## config.mk

```make
export PLATFORM = ihp-sg13g2
export DESIGN_NAME = ex_mem_pipe_flat
export DESIGN_NICKNAME = d
export VERILOG_FILES = /design/src/rtl/ex_mem_pipe_if.sv /design/src/rtl/ex_mem_pipe.sv /design/src/flat_wrapper.sv
export SDC_FILE = /design/constraint.sdc
export NUM_CORES = 1
export LEC_CHECK = 0
export ABC_AREA = 1
export BUFFER_PORTS_ARGS = -buffer_cell sg13g2_buf_2
export CORE_MARGIN = 25
export CORE_UTILIZATION = 48
export CTS_CLUSTER_SIZE = 5
export DETAILED_ROUTE_END_ITERATION = 7
export PLACE_DENSITY = 0.9
export RECOVER_POWER = 100
export SLEW_MARGIN = 30
export SYNTH_ARGS = -nofsm -noshare
export SYNTH_HDL_FRONTEND = slang
export SYNTH_SLANG_ARGS = --single-unit
```

## constraint.sdc

```tcl
create_clock -name clk -period 1.1 [get_ports clk]
set_clock_uncertainty 0.2 [all_clocks]
set_input_delay 0.11 -clock clk [delete_from_list [all_inputs] [get_ports clk]]
set_output_delay 0.11 -clock clk [all_outputs]
set_load 0.005 [all_outputs]
```

## src/rtl/ex_mem_pipe_if.sv

```systemverilog
`default_nettype none
// +-----------------------------------------------------------------------------+
// | Module      : ex_mem_pipe_if                                                |
// | Description : Bundle between the EX stage and the EX/MEM pipeline register. |
// |               Carries the EX-stage instruction fields in, the registered    |
// |               EX/MEM fields and flags out, and the ID/EX source indices     |
// |               used for the EX/MEM forward selects.                          |
// |   master : EX/control side; drives instruction fields, stall/flush,         |
// |            src_a/src_b; receives out* fields, flags, fwd_a/fwd_b.           |
// |   slave  : the EX/MEM pipeline register itself.                             |
// | Revision    : 1.0  initial release                                          |
// +-----------------------------------------------------------------------------+
interface ex_mem_pipe_if;
    // EX stage instruction
    logic        in_valid;
    logic [63:0] alu_result;
    logic [63:0] store_data;
    logic [4:0]  rd;
    logic        reg_wr;
    logic        mem_wr;
    logic        mem_rd;
    logic        ldurb;
    logic        set_flg;
    logic [3:0]  alu_flags;
    // pipeline control
    logic        stall;
    logic        flush;
    // ID/EX source registers for forwarding
    logic [4:0]  src_a;
    logic [4:0]  src_b;
    // EX/MEM registered outputs
    logic        outValid;
    logic        outreg_wr;
    logic        outmem_wr;
    logic        outmem_rd;
    logic        outldurb;
    logic [63:0] outAluResult;
    logic [63:0] outStoreData;
    logic [4:0]  outRd;
    logic [3:0]  flags;
    logic        fwd_a;
    logic        fwd_b;

    modport master (
        output in_valid, alu_result, store_data, rd, reg_wr, mem_wr, mem_rd,
               ldurb, set_flg, alu_flags, stall, flush, src_a, src_b,
        input  outValid, outreg_wr, outmem_wr, outmem_rd, outldurb,
               outAluResult, outStoreData, outRd, flags, fwd_a, fwd_b
    );

    modport slave (
        input  in_valid, alu_result, store_data, rd, reg_wr, mem_wr, mem_rd,
               ldurb, set_flg, alu_flags, stall, flush, src_a, src_b,
        output outValid, outreg_wr, outmem_wr, outmem_rd, outldurb,
               outAluResult, outStoreData, outRd, flags, fwd_a, fwd_b
    );
endinterface
`default_nettype wire

```

## src/rtl/ex_mem_pipe.sv

```systemverilog
`default_nettype none
// +-----------------------------------------------------------------------------+
// | Module      : ex_mem_pipe                                                   |
// | Description : EX/MEM pipeline register with the architectural NZVC flag     |
// |               register and EX/MEM -> EX forward-select generation.          |
// |               Per-edge priority: reset > flush > stall > load.              |
// | Ports       : clk   - rising-edge clock                                     |
// |               reset - synchronous active-high reset                         |
// |               bus   - ex_mem_pipe_if.slave (instruction in, EX/MEM out,     |
// |                       stall/flush, src_a/src_b, fwd_a/fwd_b)                |
// | Revision    : 1.0  initial release                                          |
// +-----------------------------------------------------------------------------+
module ex_mem_pipe (
    input  wire           clk,
    input  wire           reset,
    ex_mem_pipe_if.slave  bus
);

    localparam logic [4:0] C_XZR = 5'd31;

    logic        r_valid;
    logic        r_reg_wr;
    logic        r_mem_wr;
    logic        r_mem_rd;
    logic        r_ldurb;
    logic [63:0] r_alu_result;
    logic [63:0] r_store_data;
    logic [4:0]  r_rd;
    logic [3:0]  r_flags;

    logic        w_load;
    logic        w_fwd_ok;

    assign w_load = !bus.flush && !bus.stall;

    // Pipeline register. Control bits are qualified by in_valid so an
    // invalid slot can never write registers or memory; data is captured
    // regardless since it is harmless without the controls.
    always_ff @(posedge clk) begin
        if (reset) begin
            r_valid      <= 1'b0;
            r_reg_wr     <= 1'b0;
            r_mem_wr     <= 1'b0;
            r_mem_rd     <= 1'b0;
            r_ldurb      <= 1'b0;
            r_alu_result <= 64'd0;
            r_store_data <= 64'd0;
            r_rd         <= 5'd0;
        end else if (bus.flush) begin
            // flush also wins over stall: the held instruction is dropped
            r_valid      <= 1'b0;
            r_reg_wr     <= 1'b0;
            r_mem_wr     <= 1'b0;
            r_mem_rd     <= 1'b0;
            r_ldurb      <= 1'b0;
            r_alu_result <= 64'd0;
            r_store_data <= 64'd0;
            r_rd         <= 5'd0;
        end else if (!bus.stall) begin
            r_valid      <= bus.in_valid;
            r_reg_wr     <= bus.in_valid & bus.reg_wr;
            r_mem_wr     <= bus.in_valid & bus.mem_wr;
            r_mem_rd     <= bus.in_valid & bus.mem_rd;
            r_ldurb      <= bus.in_valid & bus.ldurb;
            r_alu_result <= bus.alu_result;
            r_store_data <= bus.store_data;
            r_rd         <= bus.rd;
        end
    end

    // Architectural flags: only a real, loading, flag-setting instruction
    // commits; bubbles, stalls and flushes leave them alone.
    always_ff @(posedge clk) begin
        if (reset) begin
            r_flags <= 4'b0000;
        end else if (w_load && bus.in_valid && bus.set_flg) begin
            r_flags <= bus.alu_flags;
        end
    end

    // XZR is never a real producer. Reset gates the selects directly so they
    // are low during reset even before the first reset edge clears state.
    assign w_fwd_ok  = !reset && r_valid && r_reg_wr && (r_rd != C_XZR);
    assign bus.fwd_a = w_fwd_ok && (r_rd == bus.src_a);
    assign bus.fwd_b = w_fwd_ok && (r_rd == bus.src_b);

    assign bus.outValid     = r_valid;
    assign bus.outreg_wr    = r_reg_wr;
    assign bus.outmem_wr    = r_mem_wr;
    assign bus.outmem_rd    = r_mem_rd;
    assign bus.outldurb     = r_ldurb;
    assign bus.outAluResult = r_alu_result;
    assign bus.outStoreData = r_store_data;
    assign bus.outRd        = r_rd;
    assign bus.flags        = r_flags;

endmodule
`default_nettype wire

```

## src/flat_wrapper.sv

```systemverilog
// flat-port wrapper written by rule: the top's interface ports become plain ports
module ex_mem_pipe_flat 
  (clk, reset, bus_in_valid, bus_alu_result, bus_store_data, bus_rd, bus_reg_wr, bus_mem_wr, bus_mem_rd, bus_ldurb, bus_set_flg, bus_alu_flags, bus_stall, bus_flush, bus_src_a, bus_src_b, bus_outValid, bus_outreg_wr, bus_outmem_wr, bus_outmem_rd, bus_outldurb, bus_outAluResult, bus_outStoreData, bus_outRd, bus_flags, bus_fwd_a, bus_fwd_b);
  ex_mem_pipe_if bus_i ();
  input  wire clk;
  input  wire reset;
  input wire logic [$bits(bus_i.in_valid)-1:0] bus_in_valid;
  input wire logic [$bits(bus_i.alu_result)-1:0] bus_alu_result;
  input wire logic [$bits(bus_i.store_data)-1:0] bus_store_data;
  input wire logic [$bits(bus_i.rd)-1:0] bus_rd;
  input wire logic [$bits(bus_i.reg_wr)-1:0] bus_reg_wr;
  input wire logic [$bits(bus_i.mem_wr)-1:0] bus_mem_wr;
  input wire logic [$bits(bus_i.mem_rd)-1:0] bus_mem_rd;
  input wire logic [$bits(bus_i.ldurb)-1:0] bus_ldurb;
  input wire logic [$bits(bus_i.set_flg)-1:0] bus_set_flg;
  input wire logic [$bits(bus_i.alu_flags)-1:0] bus_alu_flags;
  input wire logic [$bits(bus_i.stall)-1:0] bus_stall;
  input wire logic [$bits(bus_i.flush)-1:0] bus_flush;
  input wire logic [$bits(bus_i.src_a)-1:0] bus_src_a;
  input wire logic [$bits(bus_i.src_b)-1:0] bus_src_b;
  output wire logic [$bits(bus_i.outValid)-1:0] bus_outValid;
  output wire logic [$bits(bus_i.outreg_wr)-1:0] bus_outreg_wr;
  output wire logic [$bits(bus_i.outmem_wr)-1:0] bus_outmem_wr;
  output wire logic [$bits(bus_i.outmem_rd)-1:0] bus_outmem_rd;
  output wire logic [$bits(bus_i.outldurb)-1:0] bus_outldurb;
  output wire logic [$bits(bus_i.outAluResult)-1:0] bus_outAluResult;
  output wire logic [$bits(bus_i.outStoreData)-1:0] bus_outStoreData;
  output wire logic [$bits(bus_i.outRd)-1:0] bus_outRd;
  output wire logic [$bits(bus_i.flags)-1:0] bus_flags;
  output wire logic [$bits(bus_i.fwd_a)-1:0] bus_fwd_a;
  output wire logic [$bits(bus_i.fwd_b)-1:0] bus_fwd_b;
  assign bus_i.in_valid = bus_in_valid;
  assign bus_i.alu_result = bus_alu_result;
  assign bus_i.store_data = bus_store_data;
  assign bus_i.rd = bus_rd;
  assign bus_i.reg_wr = bus_reg_wr;
  assign bus_i.mem_wr = bus_mem_wr;
  assign bus_i.mem_rd = bus_mem_rd;
  assign bus_i.ldurb = bus_ldurb;
  assign bus_i.set_flg = bus_set_flg;
  assign bus_i.alu_flags = bus_alu_flags;
  assign bus_i.stall = bus_stall;
  assign bus_i.flush = bus_flush;
  assign bus_i.src_a = bus_src_a;
  assign bus_i.src_b = bus_src_b;
  assign bus_outValid = bus_i.outValid;
  assign bus_outreg_wr = bus_i.outreg_wr;
  assign bus_outmem_wr = bus_i.outmem_wr;
  assign bus_outmem_rd = bus_i.outmem_rd;
  assign bus_outldurb = bus_i.outldurb;
  assign bus_outAluResult = bus_i.outAluResult;
  assign bus_outStoreData = bus_i.outStoreData;
  assign bus_outRd = bus_i.outRd;
  assign bus_flags = bus_i.flags;
  assign bus_fwd_a = bus_i.fwd_a;
  assign bus_fwd_b = bus_i.fwd_b;
  ex_mem_pipe u_core (.clk(clk), .reset(reset), .bus(bus_i));
endmodule
```

Yosys cells after proc, flatten, opt, wreduce, memory -nomap -nowiden
Index checks and enable logic that the tools add are counted.

Eq/ne operators: 3. Bitwise logic cells: 4. Reductions and logical operators: 12.

Operators by type and width (count): == test 5 bit (2); logical AND 1 bit (8); inequality test 5 bit, second input constant (1); AND 1 bit (4); logical NOT 1 bit (3); OR reduction 2 bit (1).

Flip-flop bits (word level): 142. Input port bits: 157. Logic and storage cells: 28.

Logic depth before layout (Yosys ltp)
Gate-level depths: netlist of run 1.

Depth after elaboration: 5. Mapped depth: 7. Gate-level depth less buffers: 6.

Least setup slack after synthesis of run 1
No wires, ideal clock.

Kind: input-to-reg. Start: input port bus_stall. End: register u_core.r_flags[0] (netlist: u_core.bus.flags[0]). Library setup time: 0.118 ns. Arrival time: 0.555 ns. Setup slack: 0.226 ns. Stages on the path: 7. Buffers on the path: 1. Cell sequence: buf_8 > inv_8 > nand2_2 > nor3_2 > nand2_1 > nand2_1 > nor2_1.

Word-level cells in the longest chain between the ends: 4.

Ends and longest elaborated chain: start: declaration (line flat_wrapper.sv:17) `input wire logic [$bits(bus_i.stall)-1:0] bus_stall;`; logical NOT 1 bit (line ex_mem_pipe.sv:34) `assign w_load = !bus.flush && !bus.stall;`; logical AND 1 bit (line ex_mem_pipe.sv:34); logical AND 1 bit (2 in series) (line ex_mem_pipe.sv:76) `end else if (w_load && bus.in_valid && bus.set_flg) begin`; end signal: assignment (line ex_mem_pipe.sv:77) `r_flags <= bus.alu_flags;`; end: declaration (line ex_mem_pipe.sv:29) `logic [3:0] r_flags;`.

No other way between the ends. A chain may end at the register's enable or synchronous reset.

Worst setup path after layout of run 1
Start: register u_core.r_rd[4] (netlist: u_core.bus.outRd[4]). End: output port bus_fwd_a.

Word-level cells in the longest chain between the ends: 3. Elaborated cells between the ends (all ways): 4. Those cells by class: 2 x eq/ne; 2 x reduce/logical.

Ends and longest elaborated chain: start: declaration (line ex_mem_pipe.sv:28) `logic [4:0] r_rd;`; start signal: assignment (line ex_mem_pipe.sv:67) `r_rd <= bus.rd;`; inequality test 5 bit (line ex_mem_pipe.sv:83) `assign w_fwd_ok = !reset && r_valid && r_reg_wr && (r_rd != C_XZR);`; logical AND 1 bit (line ex_mem_pipe.sv:83); logical AND 1 bit * (line ex_mem_pipe.sv:84) `assign bus.fwd_a = w_fwd_ok && (r_rd == bus.src_a);`; end: declaration (line flat_wrapper.sv:30) `output wire logic [$bits(bus_i.fwd_a)-1:0] bus_fwd_a;`.

Every way passes the cells marked *; elsewhere a longest branch is shown, timed or not.

==> metrics.txt, run 1 <==
DPL Wire Length=26390 um; largest net degree at the start of global routing=17; Area Growth Syn to Fin=83.02%; Final setup violation count=56; clock root buffer=buf_8; Crit path required time=790 ps; vias in the first global route=8402; final total power=between 15000 and 20000 uW; post-route minimum period=1490 ps; max-fanout violation count=1; Crit path buffers/inverters=1; die span in y=202.6 um; post-route Metal2 wirelength=26320 um; CP startpoint=u_core.bus.outRd[4]$_SDFFE_PP0N_; grt ovf=0; Worst setup EP type=output port; maximum vdd drop=20.83 mV; final worst slack=-390.4 ps; NumNets Final=1555; CP cell instances=xnor2_1, nand3_1, nor3_2, buf_2; cell family with most CP delay=simple AND/OR/NAND/NOR gates; Avg Cell Area, Syn=17.22 um^2; via count=8620; tap cells=0; Leakage=between 0.3 and 0.4 uW; Metal4 WL=8053 um; area leader, netlist=dfrbpq_1; post-detailed-route via-to-cell ratio=6.113; WP data arrival=about 1200 ps; I/O pins=301; chip width=202.6 um; f_max=0.6710 GHz; GPL Wtd Cong=0.5947; reg2reg start=u_core.bus.outStoreData[57]$_SDFFE_PP0N_; yosys warns=1; register area share after synthesis=62.24%; FP Rows=39; Final Hold Slack=-48.58 ps; synthesized area=between 0.01 and 0.015 mm^2; Slew HR=89.73%; first-pass GRT wire length=73830 um; Cells after Synth=649; worst hold path startpoint=bus_in_valid; Residual DRC=0; Hold WC Path Type=in2reg; Clk Latency, worst-skew pair=between 300 and 400 ps; final WL=between 50000 and 60000 um; full die area=0.04104 mm^2; Tcrit/Tclk final=135.5%; Clock Tree Buf Depth=3; ANT nets after route=0; Yosys reg bits=roughly 140; Antenna diodes=0; outcome=complete, but fails checks; Core Box Area=0.02236 mm^2; initial antenna violation count=0; H-tree levels=5; CP max stage delay=220 ps; pre-CTS WS=-54.69 ps; Core Util, Final=91.48%; pwr dens=753.2 mW/mm^2; router iterations before antenna repair=7; Worst Path Max Fanout=4; Initial Utilization=49.98%; critical path class=reg2out; CTS tree=built; Synth area leaders=dfrbpq_1 62%, a21oi_1 11%, o21ai_1 11%, inv_1 6.9%, buf_2 2.5%; RSZ-0062 raised after global routing=yes; worst-margin pin slew=257.5 ps; share of cells above drive strength 1=19.93%; Worst Setup Start Kind=flip-flop; DRC marker count from the first detailed-route iteration=roughly 1100; failing checks=negative hold slack, max-fanout violations, negative setup slack; Avg WL per Cell=38.48 um; Metal3 wire length=a little under 20000 um; post-synth top area share=between 60 and 70%; TritonCTS Buffers=49; slowest stage cell, crit path=dfrbpq_2; Tot GR Track Use=16.46%; Yosys cell types=19; final hold violations=4; highest metal used=Metal5; max-slew violation count=0; clk sinks=142; maxcap violations=0; number of port buffers=300; Reg clk slew, reported paths=30 ps
-- metal layers --
layer	track usage (%)	vias to the layer above
Metal1	-	3578
Metal2	42.98	4173
Metal4	5.079	18
Metal5	0	-
Metal3	20.86	851
-- stage by stage --
stage,TNS (ps),instance area (um^2),cells
final,-6268,20460,1410
after global routing,-7893,20460,1410
after global placement,0,15730,1129
after CTS,-1912,21000,1419
after floorplan,0,12200,790
after detailed placement,-361.4,15730,1129
-- area by class of cell --
class | instances | area (um^2)
Timing Repair Buffer | 602 | 7140
Sequential cell | 142 | 6971
Multi-Input combinational cell | 318 | 2943
Fill cell | 576 | 1905
Clock buffer | 49 | 1504
Tie cell | 142 | 1031
Inverter | 143 | 791.1
Clock inverter | 14 | 76.20
-- power breakdown --
group	internal [uW]	switching [uW]
clock	4350	2160
combinational	813	737
sequential	7240	108
total	12400	3000
-- final timing paths --
kind / endpoint / slack (ps) / cells past startpoint
max reg2reg: u_core.bus.outStoreData[57]$_SDFFE_PP0N_ / -10 / 3
min reg2reg: u_core.bus.flags[3]$_SDFFE_PP0P_ / 140 / 2
max: bus_fwd_a / -390 / 4
min: u_core.bus.flags[3]$_SDFFE_PP0P_ / -50 / 5
-- registers in the layout, indices dropped and copies added (netlist names) --
register	cells
u_core.bus.flags	4
u_core.bus.outAluResult	64
u_core.bus.outRd	5
u_core.bus.outStoreData	64
u_core.bus.outValid	1
u_core.bus.outldurb	1
u_core.bus.outmem_rd	1
u_core.bus.outmem_wr	1
u_core.bus.outreg_wr	1
-- worst register-to-register path, stage by stage (launching register included) --
cell and delay [ps]:
dfrbpq_1 210, o21ai_1 100, a21oi_1 90, dlygate4sd3_1 390
-- synthesized netlist by cell type (all sizes together) --
cell type / instances
o21ai: 133
a22oi: 4
buf: 45
nor2b: 1
nand3: 2
dfrbpq: 142
tiehi: 1
nand2: 17
nor2: 14
inv: 143
a21oi: 134
xnor2: 10
nor3: 3
-- cells in the final DEF, fill, tap and decap left out --
cell type	synthesis	routed
a21oi_1	134	133
a21oi_2	0	1
a22oi_1	4	4
buf_1	5	182
buf_16	0	18
buf_2	31	180
buf_4	1	1
buf_8	8	62
dfrbpq_1	142	134
dfrbpq_2	0	8
dlygate4sd3_1	0	208
inv_1	142	156
inv_8	1	1
nand2_1	16	12
nand2_2	1	5
nand3_1	2	2
nor2_1	14	13
nor2_2	0	1
nor2b_2	0	1
nor3_2	1	3
o21ai_1	133	133
tiehi	1	142
xnor2_1	10	10
-- cell families (layout without fill, tap and decap cells) --
family | Yosys count | in the layout | synth area share, %
AND/OR/NAND/NOR | 37 | 37 | 2.597
AO/OA/AOI/OAI | 271 | 271 | 22.06
other | 1 | 142 | 0.06494
XOR/XNOR | 10 | 10 | 1.299
buffers and inverters | 188 | 808 | 11.74
flip-flops | 142 | 142 | 62.24
-- repair_timing --
item                                    CTS  global route
endpoints found under the hold margin   142            25
pin swaps                                 5            25
setup buffers                             6             3
hold buffers                            221            18
gates resized for setup                  11            36
endpoints found under the setup margin    2            67
(Power assumes the default switching activity.)
==> inputs of run 2 (changes only) <==
--- a/config.mk
+++ b/config.mk
@@ -5,13 +5,12 @@
 export SDC_FILE = /design/constraint.sdc
 export NUM_CORES = 1
 export LEC_CHECK = 0
-export ABC_AREA = 1
 export BUFFER_PORTS_ARGS = -buffer_cell sg13g2_buf_2
 export CORE_MARGIN = 25
-export CORE_UTILIZATION = 48
+export CORE_UTILIZATION = 49
 export CTS_CLUSTER_SIZE = 5
 export DETAILED_ROUTE_END_ITERATION = 7
-export PLACE_DENSITY = 0.9
+export PLACE_DENSITY = 0.91
 export RECOVER_POWER = 100
 export SLEW_MARGIN = 30
 export SYNTH_ARGS = -nofsm -noshare
==> metrics.txt, run 2 <==
Reg clk slew, reported paths=~30 ps; filler cell count=752; GPL Wtd Cong=0.5929; post-route minimum period=roughly 1400 ps; tap cells=0; Worst setup EP type=output port; via count=7988; maxcap violations=0; Cells after Synth=636; router iterations before antenna repair=5; Clk Latency, worst-skew pair=360 ps; ANT nets after route=0; critical path class=reg2out; H-tree levels=5; Clock Tree Buf Depth=3; worst-margin pin slew=256.0 ps; cell family with most CP delay=simple AND/OR/NAND/NOR gates; Yosys cell types=21; initial antenna violation count=0; Yosys reg bits=142; clock root buffer=buf_8; clk sinks=142; Worst Setup Start Kind=flip-flop; final WL=approximately 47000 um; synth cell count leaders=142 x dfrbpq_1, 138 x a21oi_1, 136 x nand2_1, 134 x nand2b_1, 21 x buf_2; FP Rows=40; Worst Path Max Fanout=5; Residual DRC=0; Synth Flop Type=dfrbpq_1; CP max stage delay=210 ps; chip width=203.7 um; number of port buffers=300; CTS tree=built; Final setup violation count=56; failing checks=max-fanout violations, negative setup slack; vias in the first global route=7967; DRC marker count from the first detailed-route iteration=883; Leakage=0.4168 uW; RSZ-0062 raised after global routing=yes; final worst slack=-253.1 ps; Avg WL per Cell=roughly 34 um; Crit path required time=790 ps; Tot GR Track Use=about 15%; max-fanout violation count=1; outcome=complete, but fails checks; maximum vdd drop=10.69 mV; Area Growth Syn to Fin=71.19%; NumNets Final=1513; max-slew violation count=0; TritonCTS Buffers=49; Tcrit/Tclk final=123.0%; full die area=0.04149 mm^2; Initial Utilization=50.00%; first-pass GRT wire length=66510 um; DPL Wire Length=around 25000 um; Antenna diodes=0; post-synth top area share=60.09%; post-placement cell area=0.01559 mm^2; slowest stage cell, crit path=dfrbpq_2; synthesized area=about 0.012 mm^2; largest net degree at the start of global routing=17; Avg Cell Area, Syn=18.20 um^2; most frequent cell after synthesis=dfrbpq_1; area leader, netlist=dfrbpq_1; Hold WC Path Type=in2reg; CP cell instances=xnor2_1, nand3_1, nor3_2, buf_2; pwr dens=755.1 mW/mm^2; grt ovf=0; pre-CTS WS=-93.89 ps; post-detailed-route via-to-cell ratio=~6; most frequent cells in the layout=210 x buf_1, 180 x buf_2, 174 x dlygate4sd3_1, 142 x tiehi, 136 x nand2_1; Core Box Area=0.02315 mm^2; WP data arrival=approximately 1000 ps; I/O pins=301; final hold violations=0; Synth area leaders=dfrbpq_1 60%, a21oi_1 11%, nand2b_1 11%, nand2_1 8.5%, buf_8 3.1%; R2R setup slack=10 ps; Crit path buffers/inverters=1; share of cells above drive strength 1=19.88%; Slew HR=between 80% and 90%; most common cell after layout, fill and taps aside=buf_1; register area share after synthesis=60.09%; die span in y=203.7 um; f_max=0.7390 GHz; yosys warns=1; cell area after layout=0.01982 mm^2
-- run 2: path summary, 6_finish.rpt --
check | from | end | cells past startpoint
setup / recovery | u_core.bus.outRd[2]$_SDFFE_PP0N_ | bus_fwd_a | 4
hold / removal | bus_stall | u_core.bus.outmem_rd$_SDFFE_PP0N_ | 5
hold reg to reg | u_core.bus.outAluResult[25]$_SDFFE_PP0N_ | u_core.bus.outAluResult[25]$_SDFFE_PP0N_ | 2
setup reg to reg | u_core.bus.outmem_wr$_SDFFE_PP0N_ | u_core.bus.outmem_wr$_SDFFE_PP0N_ | 3
-- run 2: cells by family (layout without fill, tap and decap cells) --
group	count (synthesis)	in the layout	share of synthesized area, %
other cells	1	142	0.06270
simple gates	288	288	20.50
flops	142	142	60.09
compound gates	147	147	11.61
buf+inv	48	639	6.473
xor+xnor	10	10	1.254
-- run 2: area by class of cell --
cell class / instances / area [um^2] / share of cell area [%]
clock buffers: 49 / 1504 / 7.590
clock inverters: 14 / 76.20 / 0.3845
multi-input cells: 445 / 4001 / 20.19
flip-flops and latches: 142 / 6969 / 35.17
tie cells: 142 / 1031 / 5.201
repair buffers: 576 / 6236 / 31.47
-- run 2: per-stage QoR --
step                      hold WS, ps  instances  util [%]  TNS (ps)  power, uW
after global placement          61.75       1119     67.19         0       8110
after global routing            42.63       1368     85.60     -3805      15270
after floorplan                -37.28        777         -         0       7711
after detailed placement        65.84       1123     67.32    -913.0       8137
after CTS                      -100.5       1362     86.56    -770.7      14730
final                           32.86       1368     85.60     -2414      14960
-- run 2: report_power, final --
part | internal, uW | switching, uW | total (uW)
Sequential | 7180 | 66.8 | 7250
Combinational | 738 | 593 | 1330
Clock | 4350 | 2040 | 6390
-- run 2: layer usage --
layer   track usage, %  vias to the layer above  wire length, um
Metal2           39.00                     3937            24510
Metal5               0                        -               53
Metal1               -                     3493                -
Metal3           18.97                      546            17580
Metal4           2.731                       12             5022
-- run 2: tightest hold or removal path, cell delays in order --
cell,delay (ps)
buf_1,90
nor2b_2,80
buf_1,120
a22oi_1,90
nor2_1,70
-- run 2: what timing repair did --
action,CTS,global route
endpoints found under the hold margin,142,4
pin swaps,3,8
hold buffers,173,7
resized for setup,9,41
setup buffers,3,3
endpoints found under the setup margin,3,117
==> inputs of run 3 (changes only) <==
--- a/config.mk
+++ b/config.mk
@@ -11,7 +11,6 @@
 export CTS_CLUSTER_SIZE = 5
 export DETAILED_ROUTE_END_ITERATION = 7
 export PLACE_DENSITY = 0.91
-export RECOVER_POWER = 100
 export SLEW_MARGIN = 30
 export SYNTH_ARGS = -nofsm -noshare
 export SYNTH_HDL_FRONTEND = slang
==> metrics.txt, run 3 (same netlist as run 2, synthesis figures left out) <==
outcome=complete, but fails checks; failing checks=max-fanout violations, negative setup slack; chip width=203.7 um; max-fanout violation count=1; Area Growth Syn to Fin=75.33%; critical path class=reg2out; Tot GR Track Use=14.54%; clock root buffer=buf_8; Worst setup EP type=output port; DPL Wire Length=around 25000 um; Worst Path Max Fanout=5; Final setup violation count=5; die span in y=roughly 200 um; cell area after layout=between 0.02 and 0.025 mm^2; Antenna diodes=0; Core Box Area=0.02315 mm^2; maximum vdd drop=~6.4 mV; full die area=0.04149 mm^2; grt ovf=0; post-placement cell area=0.01559 mm^2; final WL=47340 um; first-pass GRT wire length=66510 um; ANT nets after route=0; vias in the first global route=7967; Slew HR=between 90% and 100%; highest metal used=Metal5; number of port buffers=300; DRC marker count from the first detailed-route iteration=roughly 910; CP cell instances=xnor2_1, nand3_1, nor3_2, buf_2; Clock Tree Buf Depth=3; f_max=0.7378 GHz; Residual DRC=0; via count=7999; CP max stage delay=210 ps; tap cells=0; Initial Utilization=50.00%; Hold WC Path Type=in2reg; I/O pins=301; pre-CTS WS=-93.89 ps; clk sinks=142; post-route minimum period=between 1000 and 1500 ps; FP Rows=40; share of cells above drive strength 1=a little under a third; Core Util, Final=roughly 88%; Clk Latency, worst-skew pair=around 360 ps; Reg clk slew, reported paths=20 ps; Worst Setup Start Kind=flip-flop; RSZ-0062 raised after global routing=yes; GPL Wtd Cong=0.5929; final worst slack=-255.4 ps; worst-margin pin slew=194.2 ps; Final Hold Slack=around 13 ps; most common cell after layout, fill and taps aside=buf_2; Metal4 WL=5256 um; pwr dens=740.8 mW/mm^2; largest net degree at the start of global routing=17; CTS tree=built; slowest stage cell, crit path=dfrbpq_2; TritonCTS Buffers=49; initial antenna violation count=0; NumNets Final=1513; post-detailed-route via-to-cell ratio=5.847; most frequent cells in the layout=317 x buf_2, 174 x dlygate4sd3_1, 142 x tiehi, 136 x nand2_1, 135 x dfrbpq_1; router iterations before antenna repair=5; Metal3 wire length=17590 um; Avg WL per Cell=34.61 um; Tcrit/Tclk final=123.2%; max-slew violation count=0; post-route Metal2 wirelength=24440 um; final hold violations=0; WP data arrival=~1100 ps; Crit path required time=790 ps; Leakage=0.4211 uW; H-tree levels=5; final setup TNS=-536.1 ps; filler cell count=607; maxcap violations=0
==> run 3: cell count changes in the layout (fill, tap and decap cells not counted) <==
| cell | delta |
|---|---|
| a21oi_1 | -2 |
| a21oi_2 | +2 |
| buf_1 | -153 |
| buf_16 | +1 |
| buf_2 | +137 |
| buf_4 | +7 |
| buf_8 | +8 |
==> run 3: stage by stage <==
stage,total power (uW),instances
3_5_place_dp,8137,1123
3_3_place_gp,8110,1119
2_1_floorplan,7711,777
6_report,15040,1368
5_1_grt,15350,1368
4_1_cts,14730,1362
==> run 3: area by class of cell <==
class	instances	area (um^2)	area share [%]
Multi-Input combinational cell	445	4012	19.77
Tie cell	142	1031	5.078
Clock buffer	49	1504	7.411
Sequential cell	142	6969	34.34
Clock inverter	14	76.20	0.3755
Timing Repair Buffer	576	6704	33.03
==> run 3: power by group <==
group / internal (uW) / total [uW] / switching (uW)
Sequential: 7180 / 7250 / 69.0
Clock: 4350 / 6380 / 2040
Combinational: 804 / 1400 / 599
==> run 3: layer usage <==
layer	vias up	global-route usage (%)
Metal1	3492	-
Metal2	3913	39.00
Metal3	586	18.97
Metal4	8	2.731
Metal5	-	0
==> run 3: worst paths after layout <==
path / start / end / slack [ps] / cells past startpoint
max: u_core.bus.outRd[2]$_SDFFE_PP0N_ / bus_fwd_a / -260 / 4
min: bus_stall / u_core.bus.outAluResult[19]$_SDFFE_PP0N_ / 10 / 5
max reg2reg: u_core.bus.outmem_wr$_SDFFE_PP0N_ / u_core.bus.outmem_wr$_SDFFE_PP0N_ / 20 / 3
min reg2reg: u_core.bus.outAluResult[25]$_SDFFE_PP0N_ / u_core.bus.outAluResult[25]$_SDFFE_PP0N_ / 100 / 2
==> run 3: what timing repair did <==
action / in CTS / in global routing
pin swaps: 3 / 8
hold endpoints to repair: 142 / 4
setup buffers: 3 / 3
setup endpoints to repair: 3 / 117
gates resized for setup: 9 / 41
hold buffers: 173 / 7
==> run 3: worst max-delay path: cells and delay by family (launching register included) <==
family / cells / cell delay, ps
xor+xnor: 1 / 110
buf+inv: 1 / 110
simple gates: 2 / 260
flops: 1 / 210
